$ cat config.mk
export PLATFORM = ihp-sg13g2
export DESIGN_NAME = expr_resp_misr
export DESIGN_NICKNAME = d
export VERILOG_FILES = /design/src/rtl/expr_resp_misr.sv
export SDC_FILE = /design/constraint.sdc
export NUM_CORES = 1
export LEC_CHECK = 0
export ABC_AREA = 1
export BUFFER_PORTS_ARGS = -buffer_cell sg13g2_buf_2
export CELL_PAD_IN_SITES_DETAIL_PLACEMENT = 0
export CELL_PAD_IN_SITES_GLOBAL_PLACEMENT = 2
export CORE_MARGIN = 22
export CORE_UTILIZATION = 33
export CTS_CLUSTER_DIAMETER = 30
export DETAILED_ROUTE_END_ITERATION = 16
export PLACE_DENSITY = 0.83
export SKIP_CTS_REPAIR_TIMING = 1
export SLEW_MARGIN = 40
export SYNTH_ARGS = -nofsm -noshare
export SYNTH_HDL_FRONTEND = slang
export SYNTH_SLANG_ARGS = --single-unit
$ cat constraint.sdc
create_clock -name clk -period 2.58 [get_ports clk]
set_clock_uncertainty 0.1 [all_clocks]
set_input_delay 0.129 -clock clk [delete_from_list [all_inputs] [get_ports clk]]
set_output_delay 0.129 -clock clk [all_outputs]
set_load 0.02 [all_outputs]
$ cat src/rtl/expr_resp_misr.sv
// Response compactor: folds each accepted 90-bit result vector into a 32-bit MISR
// and compares the final signature with an expected value. Optional idle timeout: EXPR_MISR_TIMEOUT_EN.
module expr_resp_misr #(
  parameter int unsigned          Y_W   = 90,
  parameter int unsigned          SIG_W = 32,
  parameter int unsigned          CNT_W = 16,
  parameter logic [SIG_W-1:0]     POLY  = 32'h04C11DB7,
`ifdef EXPR_MISR_TIMEOUT_EN
  parameter logic [SIG_W-1:0]     SEED  = 32'hFFFFFFFF,
  parameter int unsigned          TO_W  = 8
`else
  parameter logic [SIG_W-1:0]     SEED  = 32'hFFFFFFFF
`endif
) (
  input  logic             clk,
  input  logic             rst,
  input  logic             start,
  input  logic [CNT_W-1:0] num_vec,
  input  logic [SIG_W-1:0] exp_sig,
  input  logic             y_valid,
  output logic             y_ready,
  input  logic [Y_W-1:0]   y,
  output logic             busy,
  output logic             done,
  output logic             pass,
  output logic [SIG_W-1:0] signature,
  output logic [CNT_W-1:0] vec_cnt,
`ifdef EXPR_MISR_TIMEOUT_EN
  output logic             timeout,
`endif
  output logic [1:0]       dbg_state
);

  // Handshake: a beat transfers on a rising edge where y_valid && y_ready;
  // y_ready depends on state only, so y_valid may be held across stalls.
  typedef enum logic [1:0] {
    S_IDLE = 2'd0,
    S_RUN  = 2'd1,
    S_DONE = 2'd2
  } state_t;

  localparam int unsigned NCH   = (Y_W + SIG_W - 1) / SIG_W;
  localparam int unsigned PAD_W = NCH * SIG_W;

  state_t           state_q, state_d;
  logic [SIG_W-1:0] sig_q, sig_d;
  logic [CNT_W-1:0] cnt_q, cnt_d;
  logic [CNT_W-1:0] nvec_q, nvec_d;
  logic [SIG_W-1:0] exp_q, exp_d;
  logic             pass_q, pass_d;

  logic [PAD_W-1:0] y_pad;
  logic [SIG_W-1:0] fold;
  logic [SIG_W-1:0] sig_step;
  logic             accept;
  logic             last_beat;
  logic             to_hit;

  // Fold: XOR of SIG_W-wide chunks from the LSB, top chunk zero-padded.
  assign y_pad = PAD_W'(y);

  always_comb begin
    fold = '0;
    for (int i = 0; i < int'(NCH); i++) begin
      fold = fold ^ y_pad[i*SIG_W +: SIG_W];
    end
  end

  assign sig_step  = {sig_q[SIG_W-2:0], 1'b0} ^ (sig_q[SIG_W-1] ? POLY : '0) ^ fold;
  assign accept    = y_valid && (state_q == S_RUN);
  assign last_beat = accept && (cnt_q == nvec_q - CNT_W'(1));

`ifdef EXPR_MISR_TIMEOUT_EN
  localparam logic [TO_W-1:0] TO_LAST = TO_W'((1 << TO_W) - 2);

  logic [TO_W-1:0] idle_q, idle_d;
  logic            to_q, to_d;

  // Counter reaching all-ones on this edge ends the run.
  assign to_hit = (state_q == S_RUN) && !accept && (idle_q == TO_LAST);
`else
  assign to_hit = 1'b0;
`endif

  // State register
  always_ff @(posedge clk or posedge rst) begin
    if (rst) begin
      state_q <= S_IDLE;
    end else begin
      state_q <= state_d;
    end
  end

  // Next-state logic
  always_comb begin
    state_d = state_q;
    case (state_q)
      S_IDLE, S_DONE: begin
        if (start) begin
          state_d = (num_vec == '0) ? S_DONE : S_RUN;
        end
      end
      S_RUN: begin
        if (last_beat || to_hit) begin
          state_d = S_DONE;
        end
      end
      default: state_d = S_IDLE;
    endcase
  end

  // Output logic
  always_comb begin
    y_ready   = (state_q == S_RUN);
    busy      = (state_q == S_RUN);
    done      = (state_q == S_DONE);
    dbg_state = state_q;
  end

  // Datapath next-state
  always_comb begin
    sig_d  = sig_q;
    cnt_d  = cnt_q;
    nvec_d = nvec_q;
    exp_d  = exp_q;
    pass_d = pass_q;
`ifdef EXPR_MISR_TIMEOUT_EN
    idle_d = idle_q;
    to_d   = to_q;
`endif
    case (state_q)
      S_IDLE, S_DONE: begin
        if (start) begin
          sig_d  = SEED;
          cnt_d  = '0;
          nvec_d = num_vec;
          exp_d  = exp_sig;
          pass_d = (num_vec == '0) && (SEED == exp_sig);
`ifdef EXPR_MISR_TIMEOUT_EN
          idle_d = '0;
          to_d   = 1'b0;
`endif
        end
      end
      S_RUN: begin
        if (accept) begin
          sig_d = sig_step;
          cnt_d = cnt_q + CNT_W'(1);
          if (last_beat) begin
            pass_d = (sig_step == exp_q);
          end
`ifdef EXPR_MISR_TIMEOUT_EN
          idle_d = '0;
`endif
        end else begin
`ifdef EXPR_MISR_TIMEOUT_EN
          idle_d = idle_q + TO_W'(1);
          if (to_hit) begin
            to_d   = 1'b1;
            pass_d = 1'b0;
          end
`endif
        end
      end
      default: ;
    endcase
  end

  always_ff @(posedge clk or posedge rst) begin
    if (rst) begin
      sig_q  <= SEED;
      cnt_q  <= '0;
      nvec_q <= '0;
      exp_q  <= '0;
      pass_q <= 1'b0;
    end else begin
      sig_q  <= sig_d;
      cnt_q  <= cnt_d;
      nvec_q <= nvec_d;
      exp_q  <= exp_d;
      pass_q <= pass_d;
    end
  end

`ifdef EXPR_MISR_TIMEOUT_EN
  always_ff @(posedge clk or posedge rst) begin
    if (rst) begin
      idle_q <= '0;
      to_q   <= 1'b0;
    end else begin
      idle_q <= idle_d;
      to_q   <= to_d;
    end
  end

  assign timeout = to_q;
`endif

  assign pass      = pass_q;
  assign signature = sig_q;
  assign vec_cnt   = cnt_q;

endmodule
==> summary.md, run 1 <==
| Metric | Value |
|---|---|
| CTS Buf Count | 17 |
| Highest-count cells in the layout ignoring fill and taps | 195 x buf_2, 136 x inv_1, 120 x nand2_1 |
| RR Endpoint | pass |
| Syn. warnings | 1 |
| Die W | 225 µm |
| Mapped Nets | 880 |
| H-tree Lvls | 4 |
| Port Buf Inserts | 195 |
| Most common cell after layout, fill and taps aside | buf_2 |
| Worst-Margin Slew | 0.494 ns |
| Final nets | 1163 |
| Share of cells above drive strength 1 | 22.7% |
| Setup crit end kind | register |
| Filler cells | 2007 |
| Maximum VDD drop | 8.77 mV |
| Core area | 32100 µm² |
| Final setup TNS | 0 ns |
| DRC | 0 |
| Hold Crit Start | y[31] |
| Cell area after layout | 14300 µm² |
| PD cells | 482 nW/µm² |
| RSZ-0062 raised after global routing | false |
| Total vias in the final route | 5309 |
| Clock period minus worst slack | 2.11 ns |
| Largest net degree at the start of global routing | 17 |
| Max Buffers Root-to-Sink | 2 |
| Core Rows | 47 |
| IO Pins | 196 |
| Failing checks | fanout limit |
| GR Util All Layers | 7.17% |
| Post-Route WL | 28000 µm |
| CP Data Arrival Time | 2.20 ns |
| Final hold violations | 0 |
| DRT antenna net count | 0 |
| Vias per cell | 5.14 |
| Leak pwr | 1190 nW |
| Crit-path max FO | 8 |
| Worst hold stages | 4 |
| Cells after synthesis | 738 |
| F_max | 0.473 GHz |
| Overall Power | 6.89 mW |
| Max-fanout violation count | 1 |
| First-pass GRT wire length | 39600 µm |
| Required @ worst endpoint | 2.66 ns |
| Initial antenna violation count | 0 |
| Syn Area/Cell | 14.6 µm² |
| HP Class | input port to register |
| Count of cell types in the netlist | 29 |
| Detail Placement HPWL | 23200 µm |
| CTS tree | done |
| Max_cap viols | 0 |
| DRT iter0 DRCs | 219 |
| Max-slew violation count | 0 |
| # setup viols final | 0 |
| Kind of critical path | register to register |
| Status | complete, but fails checks |
| Initial Util | 33.6% |
| Clock slew at reported path FFs | 0.03 ns |
| Clk sink count | 99 |
| Dpl cell area | 12700 µm² |
| Fin cells | 1032 |
| Diodes inserted | 0 |
| GRT Residual Overflow | 0 |
| Die span in y | 225 µm |
| CP startpoint | signature[31] |
| Crit path to | pass |
| CTS root buf | buf_8 |
| Wirelength per Cell | 27.1 µm |
| Seq/Total Area, Yosys | 45.0% |
| Die area | 50500 µm² |
| R2r setup slk | 0.47 ns |
| Slew headroom | 80.3% |
| Fin crit share | 81.9% |
| GP Congestion | 0.571 |
| N_taps | 0 |
| Worst-skew pair later-pin latency | 0.31 ns |
| Reg2reg path depth | 10 |
| Vias in the first global route | 5579 |
| Post-synthesis instance area | 10800 µm² |
| Type of origin of the critical path | register |
| Drt first pass iters | 4 |
| Area Growth Syn to Fin | 32.6% |
| RR Startpoint | signature[31] |
| Seq cells post-synth | 99 |
| Placed insts | 953 |
==> final cells by class <==
type	count	area (µm²)	area share, %
Sequential cell	99	4850	33.9
Multi-Input combinational cell	491	5050	35.4
Timing Repair Buffer	286	2870	20.1
Inverter	126	695	4.86
Clock inverter	13	70.8	0.495
Clock buffer	17	749	5.24
==> synthesized netlist by cell type <==
cell type,instances,share of area (%)
a21o_1,1,0.12
a21oi_1,14,1.2
a221oi_1,1,0.13
a22oi_1,2,0.20
and2_1,1,0.084
and3_1,1,0.12
buf_1,19,1.3
buf_2,1,0.084
buf_4,2,0.27
dfrbpq_1,99,45
inv_1,123,6.2
inv_2,2,0.13
inv_4,1,0.10
mux2_1,4,0.67
nand2_1,120,8.1
nand2_2,5,0.51
nand2b_1,3,0.25
nand3_1,17,1.4
nand3b_1,1,0.12
nand4_1,17,1.7
nor2_1,44,3.0
nor2_2,9,0.91
nor2b_1,3,0.25
nor3_1,17,1.4
nor3_2,5,0.76
nor4_1,8,0.81
o21ai_1,83,7.0
xnor2_1,112,15
xor2_1,23,3.1
==> registers in the layout, summed over array words and instances, names as in the netlist <==
register,count
nvec_q,16
vec_cnt,16
pass,1
dbg_state,2
signature,32
exp_q,32
==> how the worst min path moves through the flow <==
stage,to
floorplan,exp_q[9]
global placement,exp_q[2]
detailed placement,exp_q[0]
CTS,exp_q[24]
global route,signature[19]
finish,signature[31]
==> layer usage <==
layer   wire length, µm  GRT usage (%)  vias to the layer above
Metal1                -              -                     2962
Metal2            14600           16.4                     2327
Metal3            13300           12.6                       20
Metal4               79              0                        0
Metal5                0              0                        -
==> critical path, cell delays in order (launching register included) <==
cell and delay (ns):
dfrbpq_1 0.32, buf_1 0.34, xnor2_1 0.17, xnor2_1 0.19
xor2_1 0.13, nor4_1 0.27, nand3_1 0.13, nand3b_1 0.14
nand2_1 0.06, nand3_1 0.09, nand2_1 0.05
==> stage by stage <==
stage	hold slack, ns	setup slack (ns)	util [%]
global placement	0.183	0.393	39.5
CTS	-0.122	0.409	42.1
finish	0.0421	0.466	44.6
detailed placement	0.183	0.422	39.5
floorplan	0.139	0.438	-
global route	0.0264	0.266	44.6
==> kinds of logic (layout without fill, tap and decap cells) <==
kind of cell | after synthesis | after routing | share of synthesized area, %
flip-flops | 99 | 99 | 45.0
buffers and inverters | 148 | 442 | 8.08
XOR/XNOR | 135 | 135 | 18.2
AND/OR/NAND/NOR | 251 | 251 | 19.4
AO/OA/AOI/OAI | 101 | 101 | 8.62
multiplexers | 4 | 4 | 0.674
==> power breakdown <==
part / switching (mW) / internal [mW]
clock: 0.483 / 0.945
sequential: 0.298 / 2.88
combinational: 1.33 / 0.952
total: 2.11 / 4.78
No activity file was read; power rests on OpenSTA's default activity.
==> inputs of run 2 (changes only) <==
==> constraint.sdc (replaced) <==
create_clock -name clk -period 1.98 [get_ports clk]
set_clock_uncertainty 0.1 [all_clocks]
set_input_delay 0.099 -clock clk [delete_from_list [all_inputs] [get_ports clk]]
set_output_delay 0.099 -clock clk [all_outputs]
set_load 0.02 [all_outputs]
==> run 2 against run 1 <==
  * The flow still finishes with violations (fanout limit)
  * Cell count is 1.6% higher
  * Sequential power is 30% higher
  * Largest cell class unchanged
  * Critical path type unchanged
  * Critical endpoint unchanged
  * Power is 31% higher
  * Sequential share of layout area is 0.38 points lower
  * Critical path depth is 7 higher
  * Non-clock buffer count is 17 higher
==> summary.md, run 2 (synthesis gave the netlist of run 1 again) <==
| Metric | Value |
|---|---|
| Status | complete, but fails checks |
| Failing checks | fanout limit |
| Initial antenna violation count | 0 (unchanged) |
| Final hold violations | 0 (unchanged) |
| GRT Residual Overflow | 0 (unchanged) |
| Largest net degree at the start of global routing | 17 (unchanged) |
| Filler cells | 1978 (-1.4%) |
| Worst-skew pair later-pin latency | 0.30 ns (about the same) |
| Slew headroom | 85.6% (+5.2 points) |
| Initial Util | 33.6% (unchanged) |
| Max-fanout violation count | 1 (unchanged) |
| Most Crowded Layer GR | Metal2 |
| HP Class | input port to register |
| DRC | 0 (unchanged) |
| Vias per cell | 5.18 (+0.71%) |
| Kind of critical path | register to register |
| Port Buf Inserts | 195 (unchanged) |
| Clk sink count | 99 (unchanged) |
| Maximum VDD drop | 19.0 mV (+120%) |
| Die area | 50500 µm² (unchanged) |
| Total vias in the final route | 5435 (+2.4%) |
| Crit-path max FO | 5 (-3) |
| Share of cells above drive strength 1 | 22.9% (+0.20 points) |
| Die span in y | 225 µm (unchanged) |
| Fin worst setup slack | 0.153 ns (-0.313 ns) |
| Detail Placement HPWL | 23600 µm (+1.7%) |
| CTS root buf | buf_8 |
| Max-slew violation count | 0 (unchanged) |
| DRT iter0 DRCs | 132 (-40%) |
| Leak pwr | 1190 nW (-0.27%) |
| Die W | 225 µm (unchanged) |
| N_taps | 0 (unchanged) |
| Drt first pass iters | 4 (unchanged) |
| IO Pins | 196 (unchanged) |
| CP Data Arrival Time | 1.91 ns (-0.29 ns) |
| CTS tree | done |
| # setup viols final | 0 (unchanged) |
| GR Util All Layers | 7.22% (+0.048 points) |
| Pre-CTS WS | 0.121 ns (-0.301 ns) |
| GP Congestion | 0.575 (+0.60%) |
| Clock period minus worst slack | 1.83 ns (-0.287 ns) |
| Setup crit end kind | register |
| Vias in the first global route | 5482 (-1.7%) |
| CTS Buf Count | 17 (unchanged) |
| Core area | 32100 µm² (unchanged) |
| PD cells | 626 nW/µm² (+30%) |
| Required @ worst endpoint | 2.06 ns (-0.60 ns) |
| Final nets | 1180 (+1.5%) |
| Metal3 usage | 12.6% (-0.047 points) |
| Type of origin of the critical path | register |
| Dpl cell area | 12800 µm² (+0.66%) |
| Highest-count cells in the layout ignoring fill and taps | 195 x buf_2, 135 x inv_1, 120 x nand2_1 |
| Cell area after layout | 14500 µm² (+1.2%) |
| Core Rows | 47 (unchanged) |
| Clock slew at reported path FFs | 0.03 ns (about the same) |
| Wirelength per Cell | 27.1 µm (about the same) |
| Most common cell after layout, fill and taps aside | buf_2 |
| First-pass GRT wire length | 40100 µm (+1.2%) |
| Metal4 usage in global routing | 0% (unchanged) |
| Diodes inserted | 0 (unchanged) |
| Max_cap viols | 0 (unchanged) |
| Max Buffers Root-to-Sink | 2 (unchanged) |
| Post-Route WL | 28500 µm (+1.7%) |
| H-tree Lvls | 4 (unchanged) |
| DRT antenna net count | 0 (unchanged) |
| Fin crit share | 92.2% (+10 points) |
| Grt Metal2 use | 16.7% (+0.28 points) |
| Area Growth Syn to Fin | 34.3% |
| Worst-Margin Slew | 0.362 ns (-0.131 ns) |
| F_max | 0.547 GHz (+16%) |
-- run 2: area by class of cell --
class / count / area, µm² / area share (%)
clock buffer: 17 / 749 / 5.18
clock inverter: 13 / 70.8 / 0.489
inverter: 126 / 697 / 4.82
multi-input combinational: 491 / 5060 / 35.0
sequential: 99 / 4850 / 33.5
timing repair buffer: 303 / 3040 / 21.0
-- run 2: power breakdown --
part | total (mW) | switching (mW) | internal (mW)
logic | 3.04 | 1.76 | 1.28
clock network | 1.87 | 0.636 | 1.23
registers | 4.14 | 0.383 | 3.76
-- run 2: through the flow --
stage	power [mW]	hold slack (ns)	util [%]	instances	setup TNS [ns]
after floorplan	6.09	0.109	-	738	0
after global placement	7.18	0.180	39.8	962	0
after detailed placement	7.19	0.185	39.8	962	0
after CTS	9.08	-0.136	42.3	992	0
after global routing	9.61	0.0362	45.1	1049	-0.0141
final	9.05	0.0330	45.1	1049	0
-- run 2: worst max-delay path, cell delays in order (launching register included) --
cell	delay (ns)
dfrbpq_1	0.22
nor2_2	0.08
nand3_1	0.14
nor3_2	0.13
nand3_1	0.12
buf_4	0.11
nor3_2	0.08
nand3_1	0.15
nand2_1	0.07
nand2_1	0.05
nand2_1	0.04
nand3_1	0.10
nor3_2	0.09
nand2_2	0.06
nand2_2	0.06
nand2_2	0.06
nand2_2	0.03
nand2_1	0.04
-- run 2: worst paths after layout --
check	startpoint	to	slack, ns	depth (start not counted)
min in group asynchronous	rst	pass	0.37	3
min reg2reg	exp_q[2]	exp_q[2]	0.19	2
max	nvec_q[0]	pass	0.15	17
max reg2reg	nvec_q[0]	pass	0.15	17
min	y[68]	signature[4]	0.03	4
max in group asynchronous	rst	nvec_q[8]	0.84	5
-- run 2: metal layers --
layer | up-vias | share of wire (%) | routed length [µm]
Metal5 | - | 0 | 0
Metal2 | 2394 | 52 | 14700
Metal1 | 3000 | - | -
Metal3 | 41 | 47 | 13500
Metal4 | 0 | 1.0 | 290
